Note: the PDK is modified. The flow below ran on ASAP7 with modified .lib files, in which the cells' delays, pin capacitances and power were randomly rescaled. The results are therefore not those of the original ASAP7. The other PDK files (.lef, .gds, wire RC) are unchanged.

File: src/rtl/sixteen_by_eight_seq_divider_pkg.sv
// Shared arithmetic-datapath definitions for the sequential divider: FSM state
// encodings and the default operand width.
package sixteen_by_eight_seq_divider_pkg;

    localparam int unsigned DIV_WIDTH = 8;

    typedef enum logic [1:0] {
        IDLE = 2'd0,
        CALC = 2'd1,
        DONE = 2'd2
    } state_t;

endpackage

File: src/rtl/sixteen_by_eight_seq_divider_if.sv
// Operand/result handshake bundle for the divider. The master supplies operands
// and consumes results; the slave is the divider.
interface sixteen_by_eight_seq_divider_if
    import sixteen_by_eight_seq_divider_pkg::*;
#(
    parameter int unsigned WIDTH = DIV_WIDTH
) ();

    logic                   in_valid;
    logic                   in_ready;
    logic [2*WIDTH-1:0]     dividend;
    logic [WIDTH-1:0]       divisor;
    logic                   out_valid;
    logic                   out_ready;
    logic [2*WIDTH-1:0]     quotient;
    logic [WIDTH-1:0]       remainder;
    logic                   div_by_zero;

    modport master (
        output in_valid,
        output dividend,
        output divisor,
        output out_ready,
        input  in_ready,
        input  out_valid,
        input  quotient,
        input  remainder,
        input  div_by_zero
    );

    modport slave (
        input  in_valid,
        input  dividend,
        input  divisor,
        input  out_ready,
        output in_ready,
        output out_valid,
        output quotient,
        output remainder,
        output div_by_zero
    );

endinterface

File: src/rtl/sixteen_by_eight_seq_divider_div_restore_step.sv
// One restoring-division step: shift the next dividend bit into the partial
// remainder, subtract the divisor when it fits and emit the quotient bit.
module div_restore_step
    import sixteen_by_eight_seq_divider_pkg::*;
#(
    parameter int unsigned WIDTH = DIV_WIDTH
) (
    input  logic [WIDTH:0]   pr,
    input  logic             dividend_bit,
    input  logic [WIDTH-1:0] divisor,
    output logic [WIDTH:0]   pr_next_c,
    output logic             quotient_bit_c
);

    logic [WIDTH:0] pr_shift;
    logic [WIDTH:0] divisor_ext;

    // A restored remainder is always below the divisor, so its top bit is zero
    // and is dropped by the shift.
    logic unused_pr_msb;
    assign unused_pr_msb = pr[WIDTH];

    always_comb begin
        pr_shift       = {pr[WIDTH-1:0], dividend_bit};
        divisor_ext    = {1'b0, divisor};
        pr_next_c      = pr_shift;
        quotient_bit_c = 1'b0;
        if (pr_shift >= divisor_ext) begin
            pr_next_c      = pr_shift - divisor_ext;
            quotient_bit_c = 1'b1;
        end
    end

endmodule

File: src/rtl/sixteen_by_eight_seq_divider.sv
// Sequential restoring divider: 2*WIDTH-bit dividend over WIDTH-bit divisor,
// one quotient bit per clock, valid/ready handshakes on operands and result.
module sixteen_by_eight_seq_divider
    import sixteen_by_eight_seq_divider_pkg::*;
#(
    parameter int unsigned WIDTH = DIV_WIDTH
) (
    input logic                          clk,
    input logic                          rst_n,
    sixteen_by_eight_seq_divider_if.slave bus
);

    localparam int unsigned DW    = 2 * WIDTH;
    localparam int unsigned CNT_W = $clog2(DW);

    state_t           state_q, state_d;
    logic [DW-1:0]    dvd_q, dvd_d;
    logic [DW-1:0]    quo_q, quo_d;
    logic [WIDTH:0]   pr_q, pr_d;
    logic [WIDTH-1:0] dvs_q, dvs_d;
    logic [CNT_W-1:0] cnt_q, cnt_d;
    logic [DW-1:0]    quotient_q, quotient_d;
    logic [WIDTH-1:0] remainder_q, remainder_d;
    logic             dbz_q, dbz_d;
    logic             in_ready_q;
    logic             out_valid_q;

    logic [WIDTH:0]   step_pr_c;
    logic             step_qbit_c;

    div_restore_step #(
        .WIDTH (WIDTH)
    ) u_step (
        .pr             (pr_q),
        .dividend_bit   (dvd_q[DW-1]),
        .divisor        (dvs_q),
        .pr_next_c      (step_pr_c),
        .quotient_bit_c (step_qbit_c)
    );

    // State register
    always_ff @(posedge clk or negedge rst_n) begin
        if (!rst_n) begin
            state_q <= IDLE;
        end else begin
            state_q <= state_d;
        end
    end

    // Next-state and datapath next values
    always_comb begin
        state_d     = state_q;
        dvd_d       = dvd_q;
        quo_d       = quo_q;
        pr_d        = pr_q;
        dvs_d       = dvs_q;
        cnt_d       = cnt_q;
        quotient_d  = quotient_q;
        remainder_d = remainder_q;
        dbz_d       = dbz_q;

        case (state_q)
            IDLE: begin
                if (bus.in_valid && in_ready_q) begin
                    if (bus.divisor == '0) begin
                        state_d     = DONE;
                        quotient_d  = '1;
                        remainder_d = bus.dividend[WIDTH-1:0];
                        dbz_d       = 1'b1;
                    end else begin
                        state_d = CALC;
                        dvd_d   = bus.dividend;
                        dvs_d   = bus.divisor;
                        pr_d    = '0;
                        quo_d   = '0;
                        cnt_d   = CNT_W'(DW - 1);
                    end
                end
            end

            CALC: begin
                pr_d  = step_pr_c;
                dvd_d = {dvd_q[DW-2:0], 1'b0};
                quo_d = {quo_q[DW-2:0], step_qbit_c};
                cnt_d = cnt_q - CNT_W'(1);
                // Final step: publish the result alongside the last quotient bit
                if (cnt_q == '0) begin
                    state_d     = DONE;
                    quotient_d  = {quo_q[DW-2:0], step_qbit_c};
                    remainder_d = step_pr_c[WIDTH-1:0];
                    dbz_d       = 1'b0;
                end
            end

            DONE: begin
                if (bus.out_ready) begin
                    state_d = IDLE;
                end
            end

            default: begin
                state_d = IDLE;
            end
        endcase
    end

    // Datapath and registered handshake outputs
    always_ff @(posedge clk or negedge rst_n) begin
        if (!rst_n) begin
            dvd_q       <= '0;
            quo_q       <= '0;
            pr_q        <= '0;
            dvs_q       <= '0;
            cnt_q       <= '0;
            quotient_q  <= '0;
            remainder_q <= '0;
            dbz_q       <= 1'b0;
            in_ready_q  <= 1'b1;
            out_valid_q <= 1'b0;
        end else begin
            dvd_q       <= dvd_d;
            quo_q       <= quo_d;
            pr_q        <= pr_d;
            dvs_q       <= dvs_d;
            cnt_q       <= cnt_d;
            quotient_q  <= quotient_d;
            remainder_q <= remainder_d;
            dbz_q       <= dbz_d;
            in_ready_q  <= (state_d == IDLE);
            out_valid_q <= (state_d == DONE);
        end
    end

    assign bus.in_ready    = in_ready_q;
    assign bus.out_valid   = out_valid_q;
    assign bus.quotient    = quotient_q;
    assign bus.remainder   = remainder_q;
    assign bus.div_by_zero = dbz_q;

endmodule
File: src/flat_wrapper.sv
// flat-port wrapper written by rule: the top's interface ports become plain ports
module sixteen_by_eight_seq_divider_flat import sixteen_by_eight_seq_divider_pkg::*;
#(
    parameter int unsigned WIDTH = DIV_WIDTH
)
  (clk, rst_n, bus_in_valid, bus_dividend, bus_divisor, bus_out_ready, bus_in_ready, bus_out_valid, bus_quotient, bus_remainder, bus_div_by_zero);
  sixteen_by_eight_seq_divider_if #(.WIDTH(WIDTH)) bus_i ();
  input logic clk;
  input logic rst_n;
  input wire logic [$bits(bus_i.in_valid)-1:0] bus_in_valid;
  input wire logic [$bits(bus_i.dividend)-1:0] bus_dividend;
  input wire logic [$bits(bus_i.divisor)-1:0] bus_divisor;
  input wire logic [$bits(bus_i.out_ready)-1:0] bus_out_ready;
  output wire logic [$bits(bus_i.in_ready)-1:0] bus_in_ready;
  output wire logic [$bits(bus_i.out_valid)-1:0] bus_out_valid;
  output wire logic [$bits(bus_i.quotient)-1:0] bus_quotient;
  output wire logic [$bits(bus_i.remainder)-1:0] bus_remainder;
  output wire logic [$bits(bus_i.div_by_zero)-1:0] bus_div_by_zero;
  assign bus_i.in_valid = bus_in_valid;
  assign bus_i.dividend = bus_dividend;
  assign bus_i.divisor = bus_divisor;
  assign bus_i.out_ready = bus_out_ready;
  assign bus_in_ready = bus_i.in_ready;
  assign bus_out_valid = bus_i.out_valid;
  assign bus_quotient = bus_i.quotient;
  assign bus_remainder = bus_i.remainder;
  assign bus_div_by_zero = bus_i.div_by_zero;
  sixteen_by_eight_seq_divider #(.WIDTH(WIDTH)) u_core (.clk(clk), .rst_n(rst_n), .bus(bus_i));
endmodule
File: config.mk
export PLATFORM = asap7
export DESIGN_NAME = sixteen_by_eight_seq_divider_flat
export DESIGN_NICKNAME = d
export VERILOG_FILES = /design/src/rtl/sixteen_by_eight_seq_divider_pkg.sv /design/src/rtl/sixteen_by_eight_seq_divider_if.sv /design/src/rtl/sixteen_by_eight_seq_divider_div_restore_step.sv /design/src/rtl/sixteen_by_eight_seq_divider.sv /design/src/flat_wrapper.sv
export SDC_FILE = /design/constraint.sdc
export NUM_CORES = 1
export LEC_CHECK = 0
export BC_NLDM_LIB_FILES = /design/modified/asap7sc7p5t_AO_RVT_FF_nldm_211120.lib /design/modified/asap7sc7p5t_INVBUF_RVT_FF_nldm_220122.lib /design/modified/asap7sc7p5t_OA_RVT_FF_nldm_211120.lib /design/modified/asap7sc7p5t_SIMPLE_RVT_FF_nldm_211120.lib /design/modified/asap7sc7p5t_SEQ_RVT_FF_nldm_220123.lib
export BUFFER_PORTS_ARGS = -buffer_cell BUFx2_ASAP7_75t_R
export CORE_MARGIN = 1
export CORE_UTILIZATION = 55
export CORNER = BC
export DETAILED_ROUTE_END_ITERATION = 8
export PLACE_DENSITY = 0.89
export SLEW_MARGIN = 5
export SYNTH_ARGS = -nofsm -noshare
export SYNTH_HDL_FRONTEND = slang
export SYNTH_SLANG_ARGS = --single-unit
File: constraint.sdc
# times in ps, capacitances in fF
create_clock -name clk -period 470 [get_ports clk]
set_input_delay 47 -clock clk [delete_from_list [all_inputs] [get_ports clk]]
set_output_delay 47 -clock clk [all_outputs]
set_load 0.5 [all_outputs]
File: asap7_excerpts/config.mk
# From asap7/config.mk (excerpt)
# A value set with ?= is a default, which the design's own settings replace.
export DONT_USE_CELLS          = *x1p*_ASAP7* *xp*_ASAP7*
export DONT_USE_CELLS          += SDF* ICG*
export MIN_ROUTING_LAYER       ?= M2
export MIN_CLK_ROUTING_LAYER   ?= M4
export MAX_ROUTING_LAYER       ?= M7
File: asap7_excerpts/tech.lef
# From asap7/lef/asap7_tech_1x_201209.lef (excerpt)
LAYER M2
  TYPE ROUTING ;
  DIRECTION HORIZONTAL ;
  WIDTH 0.018 ;
  PITCH 0.045 0.036 ;
END M2
LAYER M3
  TYPE ROUTING ;
  DIRECTION VERTICAL ;
  PITCH 0.036 ;
  WIDTH 0.018 ;
END M3
LAYER M4
  TYPE ROUTING ;
  DIRECTION HORIZONTAL ;
  PITCH 0.048 ;
  WIDTH 0.024 ;
END M4
LAYER M5
  TYPE ROUTING ;
  DIRECTION VERTICAL ;
  PITCH 0.048 ;
  WIDTH 0.024 ;
END M5
LAYER M6
  TYPE ROUTING ;
  DIRECTION HORIZONTAL ;
  PITCH 0.064 ;
  WIDTH 0.032 ;
END M6
LAYER M7
  TYPE ROUTING ;
  DIRECTION VERTICAL ;
  PITCH 0.064 ;
  WIDTH 0.032 ;
  TYPE ROUTING ;
  DIRECTION VERTICAL ;
END M7
# From asap7/lef/asap7sc7p5t_28_R_1x_220121a.lef (excerpt)
SITE asap7sc7p5t
  CLASS CORE ;
  SIZE 0.054 BY 0.270 ;
END asap7sc7p5t
File: asap7_excerpts/setRC.tcl
# From asap7/setRC.tcl (excerpt)
# kohm/um and fF/um, for estimates until the routed wires are extracted.
set_layer_rc -layer M2 -resistance 4.62311E-02 -capacitance 1.84542E-01
set_layer_rc -layer M3 -resistance 3.63251E-02 -capacitance 1.53955E-01
set_layer_rc -layer M4 -resistance 2.03083E-02 -capacitance 1.89434E-01
set_layer_rc -layer M5 -resistance 1.93005E-02 -capacitance 1.71593E-01
set_layer_rc -layer M6 -resistance 1.18619E-02 -capacitance 1.76146E-01
set_layer_rc -layer M7 -resistance 1.25311E-02 -capacitance 1.47030E-01
set_wire_rc -signal -resistance 3.23151E-02 -capacitance 1.73323E-01
set_wire_rc -clock -resistance 5.13971E-02 -capacitance 1.44549E-01
File: asap7_excerpts/modified/cells.lib
/* Modified .lib (not the original ASAP7 values) */
/* Excerpt of the modified library that the flow read. It holds, for a selection of cell families,
   the type with the most total area after synthesis (run 1). It also covers part of the worst setup
   path after layout (run 1). Delay tables are given for some arcs of that path, cut to the rows and
   columns near its slews and loads. Where several tables fit an arc's edges, the slowest sets its
   delay; tables that set no delay on this path are left out. The other tables are samples, cut to
   their first index points. All files have the units and conditions of the first. Everything else
   is left out. */
/* /design/modified/asap7sc7p5t_AO_RVT_FF_nldm_211120.lib (modified) */
library (asap7sc7p5t_AO_RVT_FF_nldm_211120) {
  delay_model : table_lookup;
  capacitive_load_unit (1,ff);
  leakage_power_unit : "1pW";
  time_unit : "1ps";
  voltage_unit : "1V";
  nom_voltage : 0.77;
  lu_table_template (delay_template_7x7_x1) {
    variable_1 : input_net_transition;
    variable_2 : total_output_net_capacitance;
  }
  power_lut_template (power_template_7x7_x1) {
    variable_1 : input_transition_time;
    variable_2 : total_output_net_capacitance;
  }
  cell (AOI22x1_ASAP7_75t_R) {
    area : 0.1458;
    leakage_power () {
      value : 87.1191;
    }
    pin (Y) {
      direction : output;
      function : "(!A1 * !B1) + (!A1 * !B2) + (!A2 * !B1) + (!A2 * !B2)";
      timing () {
        related_pin : "A1";
        timing_sense : negative_unate;
        timing_type : combinational;
        cell_rise (delay_template_7x7_x1) {
          index_1 ("5, 10, 20");
          index_2 ("0.72, 1.44, 2.88");
          values ( \
            "6.52343, 7.90846, 10.5849", \
            "7.63967, 9.01798, 11.7372", \
            "9.66527, 11.2728, 13.9832" \
          );
        }
      }
      internal_power () {
        related_pin : "B2";
        when : "(!A1 * !A2 * B1)";
        rise_power (power_template_7x7_x1) {
          index_1 ("5, 10");
          index_2 ("0.72, 1.44");
          values ( \
            "0.52446, 0.531122", \
            "0.513938, 0.52079" \
          );
        }
      }
    }
    pin (A1) {
      direction : input;
      capacitance : 1.71444;
      rise_capacitance : 1.71444;
      fall_capacitance : 1.69015;
    }
    pin (A2) {
      direction : input;
      capacitance : 1.90899;
      rise_capacitance : 1.90899;
      fall_capacitance : 1.90838;
    }
    pin (B1) {
      direction : input;
      capacitance : 1.57756;
      rise_capacitance : 1.57652;
      fall_capacitance : 1.57756;
    }
    pin (B2) {
      direction : input;
      capacitance : 1.78544;
      rise_capacitance : 1.76455;
      fall_capacitance : 1.78544;
    }
  }
}
/* /design/modified/asap7sc7p5t_INVBUF_RVT_FF_nldm_220122.lib (modified) */
library (asap7sc7p5t_INVBUF_RVT_FF_nldm_211120) {
  lu_table_template (delay_template_7x7_x1) {
    variable_1 : input_net_transition;
    variable_2 : total_output_net_capacitance;
  }
  cell (BUFx2_ASAP7_75t_R) {
    area : 0.0729;
    leakage_power () {
      value : 121.77;
    }
    pin (Y) {
      direction : output;
      function : "A";
      timing () {
        related_pin : "A";
        timing_sense : positive_unate;
        timing_type : combinational;
        cell_rise (delay_template_7x7_x1) {
          index_1 ("5, 10, 20");
          index_2 ("1.44, 2.88, 5.76");
          values ( \
            "8.72644, 10.2991, 13.0879", \
            "9.775, 11.3437, 14.1341", \
            "11.6332, 13.1921, 15.9755" \
          );
        }
      }
    }
    pin (A) {
      direction : input;
      capacitance : 0.68668;
      rise_capacitance : 0.68668;
      fall_capacitance : 0.68628;
    }
  }
  cell (INVx1_ASAP7_75t_R) {
    area : 0.04374;
    leakage_power () {
      value : 41.7487;
    }
    pin (Y) {
      direction : output;
      function : "!A";
      timing () {
        related_pin : "A";
        timing_sense : negative_unate;
        timing_type : combinational;
        cell_rise (delay_template_7x7_x1) {
          index_1 ("5, 10");
          index_2 ("0.72, 1.44, 2.88");
          values ( \
            "4.83918, 6.67921, 10.2823", \
            "6.21629, 8.24607, 11.8329" \
          );
        }
      }
    }
    pin (A) {
      direction : input;
      capacitance : 0.676879;
      rise_capacitance : 0.676841;
      fall_capacitance : 0.676879;
    }
  }
}
/* /design/modified/asap7sc7p5t_OA_RVT_FF_nldm_211120.lib (modified) */
library (asap7sc7p5t_OA_RVT_FF_nldm_211120) {
  lu_table_template (delay_template_7x7_x1) {
    variable_1 : input_net_transition;
    variable_2 : total_output_net_capacitance;
  }
  power_lut_template (power_template_7x7_x1) {
    variable_1 : input_transition_time;
    variable_2 : total_output_net_capacitance;
  }
  cell (OA211x2_ASAP7_75t_R) {
    area : 0.11664;
    pin (Y) {
      direction : output;
      function : "(A1 * B * C) + (A2 * B * C)";
      timing () {
        related_pin : "A1";
        timing_sense : positive_unate;
        timing_type : combinational;
        cell_fall (delay_template_7x7_x1) {
          index_1 ("10, 20");
          index_2 ("11.52, 23.04, 46.08");
          values ( \
            "48.0506, 65.5352, 99.3159", \
            "50.6958, 68.193, 101.961" \
          );
        }
      }
    }
    pin (A1) {
      direction : input;
      capacitance : 0.746809;
      rise_capacitance : 0.740562;
      fall_capacitance : 0.746809;
    }
    pin (A2) {
      direction : input;
      capacitance : 0.787178;
      rise_capacitance : 0.786692;
      fall_capacitance : 0.787178;
    }
    pin (B) {
      direction : input;
      capacitance : 0.603083;
      rise_capacitance : 0.603083;
      fall_capacitance : 0.593802;
    }
    pin (C) {
      direction : input;
      capacitance : 0.61722;
      rise_capacitance : 0.61722;
      fall_capacitance : 0.606016;
    }
  }
  cell (OA31x2_ASAP7_75t_R) {
    area : 0.2187;
    pin (Y) {
      direction : output;
      function : "(A1 * B1) + (A2 * B1) + (A3 * B1)";
      timing () {
        related_pin : "A1";
        timing_sense : positive_unate;
        timing_type : combinational;
        cell_rise (delay_template_7x7_x1) {
          index_1 ("80, 160, 320");
          index_2 ("1.44, 2.88, 5.76");
          values ( \
            "47.7616, 51.3518, 57.2814", \
            "61.1979, 65.036, 71.1149", \
            "80.2792, 84.6589, 91.057" \
          );
        }
      }
    }
    pin (A1) {
      direction : input;
      capacitance : 1.34807;
      rise_capacitance : 1.32305;
      fall_capacitance : 1.34807;
    }
    pin (A2) {
      direction : input;
      capacitance : 1.35401;
      rise_capacitance : 1.33205;
      fall_capacitance : 1.35401;
    }
    pin (A3) {
      direction : input;
      capacitance : 1.59899;
      rise_capacitance : 1.59899;
      fall_capacitance : 1.5968;
    }
    pin (B1) {
      direction : input;
      capacitance : 0.767506;
      rise_capacitance : 0.767506;
      fall_capacitance : 0.757123;
    }
  }
  cell (OAI22x1_ASAP7_75t_R) {
    area : 0.1458;
    leakage_power () {
      value : 80.4523;
    }
    pin (Y) {
      direction : output;
      function : "(!A1 * !A2) + (!B1 * !B2)";
      timing () {
        related_pin : "B1";
        timing_sense : negative_unate;
        timing_type : combinational;
        when : "(A1 * !A2 * !B2)";
        cell_fall (delay_template_7x7_x1) {
          index_1 ("5, 10, 20, 40");
          index_2 ("0.72, 1.44");
          values ( \
            "9.33967, 11.1828", \
            "10.6012, 12.4649", \
            "12.5155, 14.6233", \
            "15.2402, 17.7175" \
          );
        }
      }
      internal_power () {
        related_pin : "B2";
        when : "(!A1 * A2 * !B1)";
        rise_power (power_template_7x7_x1) {
          index_1 ("5, 10");
          index_2 ("0.72, 1.44, 2.88");
          values ( \
            "0.730933, 0.732874, 0.737531", \
            "0.718408, 0.719007, 0.727188" \
          );
        }
      }
    }
    pin (A1) {
      direction : input;
      capacitance : 1.65274;
      rise_capacitance : 1.63018;
      fall_capacitance : 1.65274;
    }
    pin (A2) {
      direction : input;
      capacitance : 1.84256;
      rise_capacitance : 1.84256;
      fall_capacitance : 1.84124;
    }
    pin (B1) {
      direction : input;
      capacitance : 1.52406;
      rise_capacitance : 1.52215;
      fall_capacitance : 1.52406;
    }
    pin (B2) {
      direction : input;
      capacitance : 1.72398;
      rise_capacitance : 1.72398;
      fall_capacitance : 1.70128;
    }
  }
}
/* /design/modified/asap7sc7p5t_SIMPLE_RVT_FF_nldm_211120.lib (modified) */
library (asap7sc7p5t_SIMPLE_RVT_FF_nldm_250407) {
  lu_table_template (delay_template_7x7) {
    variable_1 : input_net_transition;
    variable_2 : total_output_net_capacitance;
  }
  cell (AND2x2_ASAP7_75t_R) {
    area : 0.08748;
    cell_leakage_power : 93.2173;
    leakage_power () {
      value : 93.2173;
    }
    pin (Y) {
      direction : output;
      function : "(A * B)";
      timing () {
        related_pin : "A";
        timing_sense : positive_unate;
        timing_type : combinational;
        cell_rise (delay_template_7x7) {
          index_1 ("5, 10, 20");
          index_2 ("1.44, 2.88, 5.76");
          values ( \
            "13.3404, 15.6247, 19.5651", \
            "14.2309, 16.513, 20.4482", \
            "15.82, 18.1142, 22.061" \
          );
        }
      }
    }
    pin (A) {
      direction : input;
      capacitance : 0.644701;
      rise_capacitance : 0.644701;
      fall_capacitance : 0.631829;
    }
    pin (B) {
      direction : input;
      capacitance : 0.657793;
      rise_capacitance : 0.656798;
      fall_capacitance : 0.657793;
    }
  }
  cell (MAJx2_ASAP7_75t_R) {
    area : 0.13122;
    cell_leakage_power : 112.526;
    leakage_power () {
      value : 112.526;
    }
    pin (Y) {
      direction : output;
      function : "(A * B) + (A * C) + (B * C)";
      timing () {
        related_pin : "A";
        timing_sense : positive_unate;
        timing_type : combinational;
        cell_rise (delay_template_7x7) {
          index_1 ("5, 10, 20");
          index_2 ("1.44, 2.88, 5.76");
          values ( \
            "13.3966, 15.4693, 19.015", \
            "14.561, 16.6304, 20.1674", \
            "16.8642, 18.9274, 22.4562" \
          );
        }
      }
    }
    pin (A) {
      direction : input;
      capacitance : 0.792107;
      rise_capacitance : 0.792107;
      fall_capacitance : 0.79174;
    }
    pin (B) {
      direction : input;
      capacitance : 1.50084;
      rise_capacitance : 1.48758;
      fall_capacitance : 1.50084;
    }
    pin (C) {
      direction : input;
      capacitance : 1.29247;
      rise_capacitance : 1.28941;
      fall_capacitance : 1.29247;
    }
  }
  cell (NAND2x1_ASAP7_75t_R) {
    area : 0.08748;
    cell_leakage_power : 96.3901;
    leakage_power () {
      value : 96.3901;
    }
    pin (Y) {
      direction : output;
      function : "(!A) + (!B)";
      timing () {
        related_pin : "A";
        timing_sense : negative_unate;
        timing_type : combinational;
        cell_rise (delay_template_7x7) {
          index_1 ("5, 10, 20");
          index_2 ("0.72, 1.44");
          values ( \
            "5.11826, 6.43975", \
            "6.20003, 7.52941", \
            "8.11424, 9.69599" \
          );
        }
      }
    }
    pin (A) {
      direction : input;
      capacitance : 1.17609;
      rise_capacitance : 1.17609;
      fall_capacitance : 1.13939;
    }
    pin (B) {
      direction : input;
      capacitance : 1.1778;
      rise_capacitance : 1.17604;
      fall_capacitance : 1.1778;
    }
  }
  cell (NOR2x1_ASAP7_75t_R) {
    area : 0.08748;
    cell_leakage_power : 58.2586;
    leakage_power () {
      value : 58.2586;
    }
    pin (Y) {
      direction : output;
      function : "(!A * !B)";
      timing () {
        related_pin : "A";
        timing_sense : negative_unate;
        timing_type : combinational;
        cell_rise (delay_template_7x7) {
          index_1 ("5, 10");
          index_2 ("0.72, 1.44, 2.88");
          values ( \
            "7.2763, 9.30214, 13.2644", \
            "8.58328, 10.6738, 14.6559" \
          );
        }
      }
    }
    pin (A) {
      direction : input;
      capacitance : 1.5579;
      rise_capacitance : 1.50543;
      fall_capacitance : 1.5579;
    }
    pin (B) {
      direction : input;
      capacitance : 1.57899;
      rise_capacitance : 1.57899;
      fall_capacitance : 1.57619;
    }
  }
  cell (OR3x1_ASAP7_75t_R) {
    area : 0.08748;
    cell_leakage_power : 80.8154;
    leakage_power () {
      value : 80.8154;
    }
    pin (Y) {
      direction : output;
      function : "(A) + (B) + (C)";
      timing () {
        related_pin : "A";
        timing_sense : positive_unate;
        timing_type : combinational;
        cell_rise (delay_template_7x7) {
          index_1 ("5, 10, 20");
          index_2 ("0.72, 1.44");
          values ( \
            "10.1852, 12.3074", \
            "11.62, 13.7449", \
            "13.5799, 15.7353" \
          );
        }
      }
    }
    pin (A) {
      direction : input;
      capacitance : 0.673306;
      rise_capacitance : 0.673306;
      fall_capacitance : 0.672041;
    }
    pin (B) {
      direction : input;
      capacitance : 0.631583;
      rise_capacitance : 0.619504;
      fall_capacitance : 0.631583;
    }
    pin (C) {
      direction : input;
      capacitance : 0.665656;
      rise_capacitance : 0.652158;
      fall_capacitance : 0.665656;
    }
  }
  cell (TIEHIx1_ASAP7_75t_R) {
    area : 0.04374;
    cell_leakage_power : 1.16754;
    leakage_power () {
      value : 1.16754;
    }
    pin (H) {
      direction : output;
      function : "1";
    }
  }
  cell (XNOR2x1_ASAP7_75t_R) {
    area : 0.17496;
    pin (Y) {
      direction : output;
      function : "(A * B) + (!A * !B)";
      timing () {
        related_pin : "A";
        timing_sense : positive_unate;
        timing_type : combinational;
        when : "B";
        cell_fall (delay_template_7x7) {
          index_1 ("20, 40, 80");
          index_2 ("0.72, 1.44, 2.88");
          values ( \
            "15.4859, 16.9812, 19.7168", \
            "19.0029, 20.535, 23.3166", \
            "23.8034, 25.4225, 28.2928" \
          );
        }
      }
    }
    pin (A) {
      direction : input;
      capacitance : 1.76528;
      rise_capacitance : 1.71841;
      fall_capacitance : 1.76528;
    }
    pin (B) {
      direction : input;
      capacitance : 1.7842;
      rise_capacitance : 1.7692;
      fall_capacitance : 1.7842;
    }
  }
  cell (XNOR2x2_ASAP7_75t_R) {
    area : 0.16038;
    cell_leakage_power : 104.968;
    leakage_power () {
      value : 104.968;
    }
    pin (Y) {
      direction : output;
      function : "(A * B) + (!A * !B)";
    }
    pin (A) {
      direction : input;
      capacitance : 1.13635;
      rise_capacitance : 1.12962;
      fall_capacitance : 1.13635;
    }
    pin (B) {
      direction : input;
      capacitance : 1.06506;
      rise_capacitance : 1.06506;
      fall_capacitance : 0.964128;
    }
  }
}
/* /design/modified/asap7sc7p5t_SEQ_RVT_FF_nldm_220123.lib (modified) */
library (asap7sc7p5t_SEQ_RVT_FF_nldm_220123) {
  lu_table_template (delay_template_7x7) {
    variable_1 : input_net_transition;
    variable_2 : total_output_net_capacitance;
  }
  power_lut_template (passive_power_template_7x1) {
    variable_1 : input_transition_time;
  }
  cell (DFFASRHQNx1_ASAP7_75t_R) {
    area : 0.37908;
    leakage_power () {
      value : 219.272;
    }
    pin (QN) {
      direction : output;
      function : "IQN";
      timing () {
        related_pin : "CLK";
        timing_sense : non_unate;
        timing_type : rising_edge;
        cell_fall (delay_template_7x7) {
          index_1 ("10, 20, 40");
          index_2 ("5.76, 11.52");
          values ( \
            "52.1324, 66.1141", \
            "54.657, 68.6363", \
            "58.3879, 72.3757" \
          );
        }
      }
    }
    pin (CLK) {
      direction : input;
      capacitance : 0.613845;
      rise_capacitance : 0.613845;
      fall_capacitance : 0.613609;
      internal_power () {
        when : "(!D * !RESETN * !SETN * !QN)";
        rise_power (passive_power_template_7x1) {
          index_1 ("5, 10");
          values ( \
            "0.357915, 0.352736" \
          );
        }
      }
    }
    pin (D) {
      direction : input;
      capacitance : 0.760583;
      rise_capacitance : 0.760583;
      fall_capacitance : 0.757023;
    }
    pin (RESETN) {
      direction : input;
      capacitance : 0.979549;
      rise_capacitance : 0.979549;
      fall_capacitance : 0.97637;
    }
    pin (SETN) {
      direction : input;
      capacitance : 1.42064;
      rise_capacitance : 1.41777;
      fall_capacitance : 1.42064;
    }
    ff (IQN,IQNN) {
      clear : "!SETN";
      clocked_on : "CLK";
      next_state : "!D";
      preset : "!RESETN";
    }
  }
}
# results with the modified .lib
* The excerpt's cells in the synthesized netlist (run 1)
** Cells by type
- DFFASRHQNx1 :: count 79, area of all instances 29.947 um^2
- OAI22x1 :: count 27, area of all instances 3.937 um^2
- AOI22x1 :: count 18, area of all instances 2.624 um^2
- INVx1 :: count 52, area of all instances 2.274 um^2
- OA211x2 :: count 19, area of all instances 2.216 um^2
- BUFx2 :: count 23, area of all instances 1.677 um^2
- NAND2x1 :: count 18, area of all instances 1.575 um^2
- XNOR2x2 :: count 9, area of all instances 1.443 um^2
- NOR2x1 :: count 14, area of all instances 1.225 um^2
- OR3x1 :: count 13, area of all instances 1.137 um^2
- OA31x2 :: count 4, area of all instances 0.875 um^2
- AND2x2 :: count 9, area of all instances 0.787 um^2
- MAJx2 :: count 3, area of all instances 0.394 um^2
- XNOR2x1 :: count 2, area of all instances 0.350 um^2
- TIEHIx1 :: count 1, area of all instances 0.044 um^2
- types not in the excerpt (19) :: count 83, area of all instances 9.477 um^2
- total :: count 374, area of all instances 59.982 um^2

* Cell delays on the worst setup path of the routed design (run 1)
Extracted parasitics: loads include the wires, and delays are computed at the effective capacitance, not at the whole load.
** Start of the path
- Kind :: flip-flop to flip-flop
- Launch clock arrival :: 35.8 ps
** Arcs
- DFFASRHQNx1 :: arc CLK to QN, edges rise to fall, wire delay to the input 0.0 ps, input transition 26.5 ps, load 8.31 fF, cell delay 61.6 ps, output arrival 97.4 ps
- XNOR2x1 :: arc A to Y, edges fall to fall, wire delay to the input 0.7 ps, input transition 49.7 ps, load 0.70 fF, cell delay 20.1 ps, output arrival 118.3 ps
- OA211x2 :: arc B to Y, edges fall to fall, wire delay to the input 0.1 ps, input transition 11.4 ps, load 1.07 fF, cell delay 33.6 ps, output arrival 151.9 ps
- OA31x2 :: arc B1 to Y, edges fall to fall, wire delay to the input 0.1 ps, input transition 12.6 ps, load 3.40 fF, cell delay 31.5 ps, output arrival 183.5 ps
- OA211x2 :: arc A1 to Y, edges fall to fall, wire delay to the input 0.3 ps, input transition 18.8 ps, load 12.63 fF, cell delay 51.3 ps, output arrival 235.1 ps
- OAI21x1 :: arc A2 to Y, edges fall to rise, wire delay to the input 1.9 ps, input transition 50.3 ps, load 10.58 fF, cell delay 53.7 ps, output arrival 290.7 ps
- OA31x2 :: arc A1 to Y, edges rise to rise, wire delay to the input 0.3 ps, input transition 90.2 ps, load 3.09 fF, cell delay 53.4 ps, output arrival 344.4 ps
- OAI22x1 :: arc B1 to Y, edges rise to fall, wire delay to the input 0.2 ps, input transition 19.9 ps, load 0.84 fF, cell delay 12.8 ps, output arrival 357.5 ps
** End of the path
- Arrival time :: 357.5 ps
- Data required time :: 499.7 ps
- Path slack :: 142.2 ps

# results with the modified .lib
==> results of run 1 <==
-- layout make-up --
cell class | count | area [um^2] | share of cell area, %
Sequential cell | 79 | 29.9 | 42.1
Tie cell | 79 | 3.46 | 4.86
Tap cell | 76 | 2.22 | 3.12
Inverter | 53 | 2.33 | 3.28
Clock buffer | 12 | 1.41 | 1.99
Clock inverter | 4 | 1.14 | 1.60
Multi-Input combinational cell | 217 | 25.8 | 36.4
Timing Repair Buffer | 59 | 4.72 | 6.65
-- state kept, by name, summed over array words and instances, names as in the netlist --
signal	count
u_core.bus.remainder	8
u_core.bus.in_ready	1
u_core.dvs_q	8
u_core.state_q	1
u_core.bus.quotient	16
u_core.dvd_q	16
u_core.quo_q	15
u_core.bus.div_by_zero	1
u_core.pr_q	8
u_core.bus.out_valid	1
u_core.cnt_q	4
-- cells by family after synthesis --
| group | count (synthesis) | synth area share (%) |
|---|---|---|
| xor gates and xnor gates | 12 | 3.26 |
| and+or+nand+nor | 71 | 10.9 |
| buffers and inverters | 77 | 6.93 |
| other | 1 | 0.0729 |
| AOI/OAI and AO/OA | 130 | 27.9 |
| adders and majority gates | 4 | 0.997 |
| DFF | 79 | 49.9 |
-- stage by stage --
stage                     hold slack [ps]  std cells  util [%]
after floorplan                      23.8        452         -
after global placement               35.1        562      64.0
after detailed placement             35.5        562      64.0
after CTS                            16.1        578      66.4
after global routing                 13.9        579      66.8
final                                15.0        579      66.8
-- cell usage after synthesis, drive strengths merged, types with 5 or more instances --
library cell,instances
AND3,5
OA21,6
XNOR2,11
OAI22,27
OA211,19
OR3,13
AOI221,5
INV,53
AO21,25
DFFASRHQN,79
AND2,9
NOR2,14
BUF,24
AOI21,12
AOI22,18
NAND2,18
-- routing by layer --
layer	up-vias	GRT usage, %	wire length (um)	share of wire [%]
M1	1476	-	-	-
M2	2298	21.5	380	34
M3	314	18.8	580	51
M4	34	2.87	139	12
M5	0	2.45	33	2.9
M6	0	0	0	0
M7	-	0	0	0
-- final timing paths --
path                                     endpoint
max                                u_core.pr_q[7]
min                               u_core.dvd_q[3]
max reg2reg                        u_core.pr_q[7]
min reg2reg                      u_core.dvd_q[13]
max in group asynchronous     u_core.bus.in_ready
min in group asynchronous  u_core.bus.quotient[2]
-- cells in the final DEF, fill, tap and decap left out, drive strengths merged, types with 4 or more instances in the layout --
| cell | instances |
|---|---|
| NAND2 | 18 |
| OAI22 | 27 |
| AOI21 | 12 |
| OA211 | 19 |
| OA21 | 6 |
| AND3 | 5 |
| AOI221 | 5 |
| AO32 | 4 |
| XNOR2 | 11 |
| NOR2 | 14 |
| AND2 | 9 |
| AO21 | 25 |
| TIEHI | 79 |
| AND4 | 4 |
| OR3 | 13 |
| BUF | 71 |
| OA31 | 4 |
| DFFASRHQN | 79 |
| INV | 54 |
| AOI22 | 18 |
-- power by group --
| group | total, mW | switching (mW) | leakage [nW] | internal (mW) |
|---|---|---|---|---|
| registers | 0.657 | 0.186 | 10.8 | 0.471 |
| logic | 1.02 | 0.515 | 20.5 | 0.504 |
| clock network | 0.187 | 0.119 | 2.12 | 0.0684 |
==> out/qor.yml, run 1 <==
areaGrowthSynthToFinish_pct: 18.5
critical_path.cell_chain: "XNOR2x1, OA211x2, OA31x2, OA211x2, OAI21x1, OA31x2, OAI22x1"
globalRouteOverflowTotal: 0
cts-htree-levels: 3
startpoint: "u_core.dvs_q[3]"
min_delay_path_depth: 2
min_path_type: "input port to flop"
drive_above_1_share_pct: 25.6
io_pins: 55
cap_violations: 0
diodes: 0
synthTopCellsByArea: "DFFASRHQNx1_ASAP7_75t_R 50%, OAI22x1_ASAP7_75t_R 6.6%, AOI22x1_ASAP7_75t_R 4.4%"
vias: 4122
root_buffer: "BUFx2_ASAP7_75t_R"
critical_path_buf_inv_count: 0
cp_top_family: "compound AO/OA/AOI/OAI gates"
gr-usage-all-layers_pct: 9.28
row_count: 38
routedWlPerCell_um: 1.96
synth_largest_type_area_fraction_pct: 49.9
slowest_delay_ps: 62
first_pass_iters: 4
avgSynthCellArea_um2: 0.160
worstReg2RegStart: "u_core.dvs_q[3]"
die_y_um: 12.4
setup_total_negative_slack_ps: 0
totalWireLength_mm: 1.13
dieArea_um2: 155
worst_setup_path_end_kind: "flop"
synth.cell_area_um2: 60.0
power_density_mw_per_mm2: 26200
tritoncts.num_buffers: 9
ff_latch_count_synth: 79
worst-endpoint-required_ps: 500
detailedPlace.worstSlack_ps: 151
starting_density_pct: 56.4
cts_tree: "done"
final-max-slew-violation-count: 0
grt_max_degree: 80
placement.io_buffers: 54
yosysWarningCount: 1
post_cts_resize_count: 0
final_design_area_no_fill_um2: 71.1
crit_path_max_fanout: 11
grt_pass1_vias: 3774
cp.depth: 7
postSynth.topFlopCell: "DFFASRHQNx1_ASAP7_75t_R"
n_fill_cell: 487
coreArea_um2: 106
total_power_mw: 1.86
hold_viol: 0
outcome: "completed"
detailed_place.area_um2: 68.1
tightestPinTransition_ps: 167
clock_sink_count: 79
die-width_um: 12.4
hold_buffers: 0
worst_r2r_path_depth: 7
timing.hold.worst.start: "bus_dividend[3]"
viasPerCell: 7.12
clock-skew-final_ps: 5.84
clk_path_buf_depth: 2
hpwl_um: 808
fin_crit_sh_pct: 69.7
vdd.ir_drop.worst_v: 0.00995
first_pass_grt_wire_length_mm: 1.85
drcViolationCount: 0
gp_congestion: 0.578
p_leak_nw: 33.4
ant_nets: 0
unrepaired_setup_endpoints_after_global_routing: "false"
ff2ff_setup_slack_ps: 142
timing.setup.critical_path_class: "flop to flop"
cts_setup_buffers: 0
synth_top_cell_by_area: "DFFASRHQNx1_ASAP7_75t_R"
setup_viol: 0
clock.fmax_ghz: 3.05
crit_path_start_kind: "flop"
slew-limit-headroom_pct: 47.9
finish.net_count: 527
post_synth_inst_count: 374
worst_skew_pair_latency_ps: 37
timing.final.ws_setup_ps: 142
data_arrival_time_of_the_critical_path_ps: 358
slowest_stage: "DFFASRHQNx1_ASAP7_75t_R"
synthArstFlopShare_pct: 100
drt_iter0_markers: 124
synth_seq_area_share_pct: 49.9
synth_cell_type_count: 34
final.min_clock_period_ps: 328
clkTransAtPathRegs_ps: 28
(Power assumes the default switching activity.)
==> inputs of run 2 (changes only) <==
==> constraint.sdc (replaced) <==
# times in ps, capacitances in fF
create_clock -name clk -period 325 [get_ports clk]
set_input_delay 32.5 -clock clk [delete_from_list [all_inputs] [get_ports clk]]
set_output_delay 32.5 -clock clk [all_outputs]
set_load 0.5 [all_outputs]
# results with the modified .lib
==> out/qor.yml, run 2 (synthesis gave the netlist of run 1 again) <==
outcome: "completed"
placement.io_buffers: 54
fin_crit_sh_pct: 90.3
first_pass_grt_wire_length_mm: 1.82
setup_viol: 0
vdd.ir_drop.worst_v: 0.0136
worst_r2r_path_depth: 7
cts_tree: "done"
data_arrival_time_of_the_critical_path_ps: 313
worst-endpoint-required_ps: 345
starting_density_pct: 56.4
viasPerCell: 7.02
tightestPinTransition_ps: 167
globalRouteOverflowTotal: 0
ant_nets: 0
crit_path_start_kind: "flop"
timing.setup.critical_path_class: "flop to flop"
power_density_mw_per_mm2: 38200
gr-usage-all-layers_pct: 9.13
min_path_type: "input port to async pin"
first_pass_iters: 4
setup_total_negative_slack_ps: 0
final-max-slew-violation-count: 0
p_leak_nw: 33.8
slew-limit-headroom_pct: 47.9
grt_pass1_vias: 3772
unrepaired_setup_endpoints_after_global_routing: "false"
worst_path_most_repeated_cell: "OA211x2_ASAP7_75t_R"
worst_skew_pair_latency_ps: 35
worstReg2RegStart: "u_core.pr_q[0]"
clk_path_buf_depth: 2
vias: 4101
drt_iter0_markers: 102
drive_above_1_share_pct: 26.4
clkTransAtPathRegs_ps: 23
slowest_delay_ps: 55
io_pins: 55
root_buffer: "BUFx2_ASAP7_75t_R"
routedWlPerCell_um: 1.89
totalWireLength_mm: 1.10
worst_setup_path_end_kind: "flop"
gp_congestion: 0.558
cts-htree-levels: 3
slowest_stage: "DFFASRHQNx1_ASAP7_75t_R"
critical_path.cell_chain: "INVx1, OA21x2, OA31x2, OA211x2, OA211x2, XNOR2x2, OAI22x1"
tritoncts.num_buffers: 9
row_count: 38
clock_sink_count: 79
final_cell_mix: "79 x DFFASRHQNx1_ASAP7_75t_R, 79 x TIEHIx1_ASAP7_75t_R, 65 x BUFx2_ASAP7_75t_R"
hold_viol: 0
cap_violations: 0
die_y_um: 12.4
cts_setup_buffers: 0
finish.net_count: 533
hpwl_um: 806
r2r-end: "u_core.pr_q[3]"
final.min_clock_period_ps: 294
crit_end: "u_core.pr_q[3]"
clock.fmax_ghz: 3.41
dieArea_um2: 155
grt_max_degree: 46
coreArea_um2: 106
diodes: 0
ff2ff_setup_slack_ps: 31
final_core_occ_pct: 66.5
areaGrowthSynthToFinish_pct: 18.0
die-width_um: 12.4
clock-skew-final_ps: 4.23
drcViolationCount: 0
crit_path_max_fanout: 11
startpoint: "u_core.pr_q[0]"
## run 2: cell types whose count changed in the layout (fill, tap and decap cells not counted), sizes merged
cell / delta
CKINVDC: -3
BUF: +8
## run 2: worst min-delay path by stage
stage,start,end,depth (start not counted)
after floorplan,rst_n,u_core.bus.in_ready,0
after global placement,u_core.bus.quotient[0],u_core.bus.quotient[0],1
after detailed placement,u_core.bus.remainder[5],u_core.bus.remainder[5],1
after CTS,bus_divisor[6],u_core.dvs_q[6],2
after global routing,bus_divisor[7],u_core.dvs_q[7],2
final,rst_n,u_core.bus.quotient[1],1
## run 2: repair_timing
| action | CTS | global route |
|---|---|---|
| endpoints found under the hold margin | 0 | 2 |
| endpoints found under the setup margin | 0 | 0 |
| hold buffers | 0 | 2 |
| resized for setup | 0 | 0 |
## run 2: metal layers
metal / global-route usage [%] / share of wire [%] / vias to the layer above / wire length [um]
M1: - / - / 1487 / -
M2: 21.0 / 35 / 2298 / 382
M3: 18.3 / 51 / 283 / 563
M4: 3.00 / 11 / 33 / 124
M5: 2.61 / 2.9 / 0 / 32
M6: 0 / 0 / 0 / 0
M7: 0 / 0 / - / 0
## run 2: area by class of cell
type                    count  area, um^2
tie cells                  79        3.46
flip-flops and latches     79        29.9
well taps                  76        2.22
repair buffers             65        4.87
clock inverters             1      0.0729
clock buffers              14        2.06
inverters                  53        2.33
multi-input cells         217        25.8
fillers                   509        35.6
## run 2: power breakdown
part / switching, mW / internal, mW / total (mW) / leakage [nW]
sequential: 0.255 / 0.681 / 0.936 / 10.8
combinational: 0.753 / 0.737 / 1.49 / 20.5
clock: 0.154 / 0.126 / 0.279 / 2.56
total: 1.16 / 1.54 / 2.71 / 33.8
## run 2: metrics by stage
stage | power, mW | instances | cell area [um^2] | setup WS (ps) | hold WS [ps]
2_1_floorplan | 2.25 | 452 | 63.4 | 46.8 | 9.29
3_3_place_gp | 2.40 | 567 | 68.5 | 43.8 | 34.9
3_5_place_dp | 2.42 | 567 | 68.5 | 38.1 | 35.2
4_1_cts | 2.70 | 582 | 70.6 | 35.2 | 2.40
5_1_grt | 2.78 | 584 | 70.8 | 26.5 | 0.135
6_report | 2.71 | 584 | 70.8 | 31.4 | 2.45
## run 2: worst max-delay path: cells and delay by family (launching register included)
kind	cells	cell delay [ps]
AO/OA/AOI/OAI	5	168
flip-flops	1	55
buffers and inverters	1	27
XOR/XNOR	1	26
==> inputs of run 3 (changes only) <==
--- a/config.mk
+++ b/config.mk
@@ -8,11 +8,13 @@
 export BC_NLDM_LIB_FILES = /design/modified/asap7sc7p5t_AO_RVT_FF_nldm_211120.lib /design/modified/asap7sc7p5t_INVBUF_RVT_FF_nldm_220122.lib /design/modified/asap7sc7p5t_OA_RVT_FF_nldm_211120.lib /design/modified/asap7sc7p5t_SIMPLE_RVT_FF_nldm_211120.lib /design/modified/asap7sc7p5t_SEQ_RVT_FF_nldm_220123.lib
 export BUFFER_PORTS_ARGS = -buffer_cell BUFx2_ASAP7_75t_R
 export CORE_MARGIN = 1
-export CORE_UTILIZATION = 55
+export CORE_UTILIZATION = 53
 export CORNER = BC
 export DETAILED_ROUTE_END_ITERATION = 8
-export PLACE_DENSITY = 0.89
+export PLACE_DENSITY = 0.9
 export SLEW_MARGIN = 5
 export SYNTH_ARGS = -nofsm -noshare
 export SYNTH_HDL_FRONTEND = slang
+export SYNTH_HIERARCHICAL = 1
+export SYNTH_MINIMUM_KEEP_SIZE = 0
 export SYNTH_SLANG_ARGS = --single-unit
==> constraint.sdc (replaced) <==
# times in ps, capacitances in fF
create_clock -name clk -period 270 [get_ports clk]
set_input_delay 27 -clock clk [delete_from_list [all_inputs] [get_ports clk]]
set_output_delay 27 -clock clk [all_outputs]
set_load 0.5 [all_outputs]
# results with the modified .lib
==> out/qor.yml, run 3 <==
grt_pass1_vias: 3838
power_density_mw_per_mm2: 44300
slew-limit-headroom_pct: 49.7
die_y_um: 12.6
r2r-end: "u_core/bus.remainder[5]"
timing.setup.critical_path_class: "flop to flop"
p_leak_nw: 37.1
worst_path_most_repeated_cell: "INVx1_ASAP7_75t_R"
worst-endpoint-required_ps: 292
areaGrowthSynthToFinish_pct: 19.3
hold_viol: 0
worstReg2RegStart: "u_core/dvd_q[15]"
outcome: "completed"
crit_path_start_kind: "flop"
routed-wl-m4_um: 88
data_arrival_time_of_the_critical_path_ps: 289
clk_path_buf_depth: 2
clock_sink_count: 79
globalRouteOverflowTotal: 0
ant_nets: 0
gp_congestion: 0.562
final-max-slew-violation-count: 0
row_count: 38
starting_density_pct: 55.1
cap_violations: 0
m3RoutedLength_um: 564
grt_max_degree: 49
totalWireLength_mm: 1.08
vias: 3995
placement.io_buffers: 54
clkTransAtPathRegs_ps: 24
detail_route.wirelength.m2_um: 388
slowest_delay_ps: 42
first_pass_grt_wire_length_mm: 1.79
gr-usage-all-layers_pct: 8.49
crit_path_max_fanout: 3
yosysWarningCount: 34
setup_total_negative_slack_ps: 0
critical_path.cell_chain: "INVx1, INVx1, BUFx3, AO222x2, OA211x2, OA31x2, XNOR2x2, AND2x2, XNOR2x1, AND3x2, AO21x1, OA21x2"
detailedPlace.worstSlack_ps: 8.00
final_cell_mix: "79 x DFFASRHQNx1_ASAP7_75t_R, 79 x TIEHIx1_ASAP7_75t_R, 71 x BUFx2_ASAP7_75t_R"
worst_skew_pair_latency_ps: 35
finish.net_count: 561
vdd.ir_drop.worst_v: 0.0212
ff2ff_setup_slack_ps: 3
drcViolationCount: 0
avgSynthCellArea_um2: 0.154
multi_input_gate_area_um2: 24.9
cts_tree: "done"
viasPerCell: 6.52
slowest_stage: "DFFASRHQNx1_ASAP7_75t_R"
dieArea_um2: 159
clock.fmax_ghz: 3.75
n_fill_cell: 521
root_buffer: "BUFx2_ASAP7_75t_R"
final.min_clock_period_ps: 267
seq_area_um2: 29.9
total_power_mw: 3.15
cts-htree-levels: 3
routedWlPerCell_um: 1.76
setup_viol: 0
tightestPinTransition_ps: 161
worst_r2r_path_depth: 12
drive_above_1_share_pct: 32.0
post_synth_inst_count: 386
tritoncts.num_buffers: 9
first_pass_iters: 4
worst_setup_path_end_kind: "flop"
dp_cells: 587
min_path_type: "input port to async pin"
drt_iter0_markers: 133
final_cells: 613
timing.final.ws_setup_ps: 3.43
diodes: 0
hpwl_um: 784
synth.cell_area_um2: 59.5
fin_crit_sh_pct: 98.7
io_pins: 55
coreArea_um2: 108
die-width_um: 12.6
clock-skew-final_ps: 3.85
run 3: layout make-up:
cell class              count  area share (%)
flip-flops and latches     79            42.2
multi-input cells         220            35.1
repair buffers             80            8.91
tie cells                  79            4.87
inverters                  63            4.05
well taps                  76            3.12
clock buffers              10            1.09
clock inverters             6           0.719
run 3: routing by layer:
| metal | GRT usage (%) | part of all wire [%] | vias to the layer above |
|---|---|---|---|
| M3 | 17.1 | 52 | 233 |
| M5 | 2.90 | 3.3 | 0 |
| M1 | - | - | 1498 |
| M6 | 0 | 0 | 0 |
| M4 | 2.81 | 8.2 | 35 |
| M2 | 18.9 | 36 | 2229 |
| M7 | 0 | 0 | - |
run 3: timing repair:
action,CTS,global route
hold endpoints to repair,8,0
endpoints found under the setup margin,0,6
hold buffers,8,0
setup buffers,0,2
resized for setup,0,4
run 3: how the worst max path moves through the flow:
stage	startpoint	end
6_report	u_core/dvd_q[15]	u_core/bus.remainder[5]
5_1_grt	u_core/dvd_q[15]	u_core/bus.remainder[3]
4_1_cts	u_core/dvd_q[15]	u_core/bus.remainder[5]
3_5_place_dp	u_core/dvd_q[15]	u_core/bus.remainder[3]
3_3_place_gp	u_core/dvs_q[1]	u_core/bus.remainder[5]
2_1_floorplan	u_core/dvd_q[15]	u_core/bus.remainder[6]
run 3: power breakdown:
group | leakage, nW | internal [mW] | switching [mW]
registers | 10.8 | 0.782 | 0.218
logic | 25.2 | 0.973 | 0.926
clock network | 1.15 | 0.0616 | 0.188
total | 37.1 | 1.82 | 1.33
run 3: critical path, delay by kind of cell, from the launching register on:
kind / cells / cell delay (ps)
AO/OA/AOI/OAI: 5 / 113
XOR/XNOR: 2 / 36
buffers and inverters: 3 / 26
flip-flops: 1 / 42
AND/OR/NAND/NOR: 2 / 37
run 3: through the flow:
stage	util (%)	cell area, um^2	hold WS, ps
2_1_floorplan	-	62.9	3.79
3_3_place_gp	63.8	68.9	35.2
3_5_place_dp	63.8	68.9	35.7
4_1_cts	65.5	70.8	4.56
5_1_grt	65.7	71.0	3.45
6_report	65.7	71.0	0.235
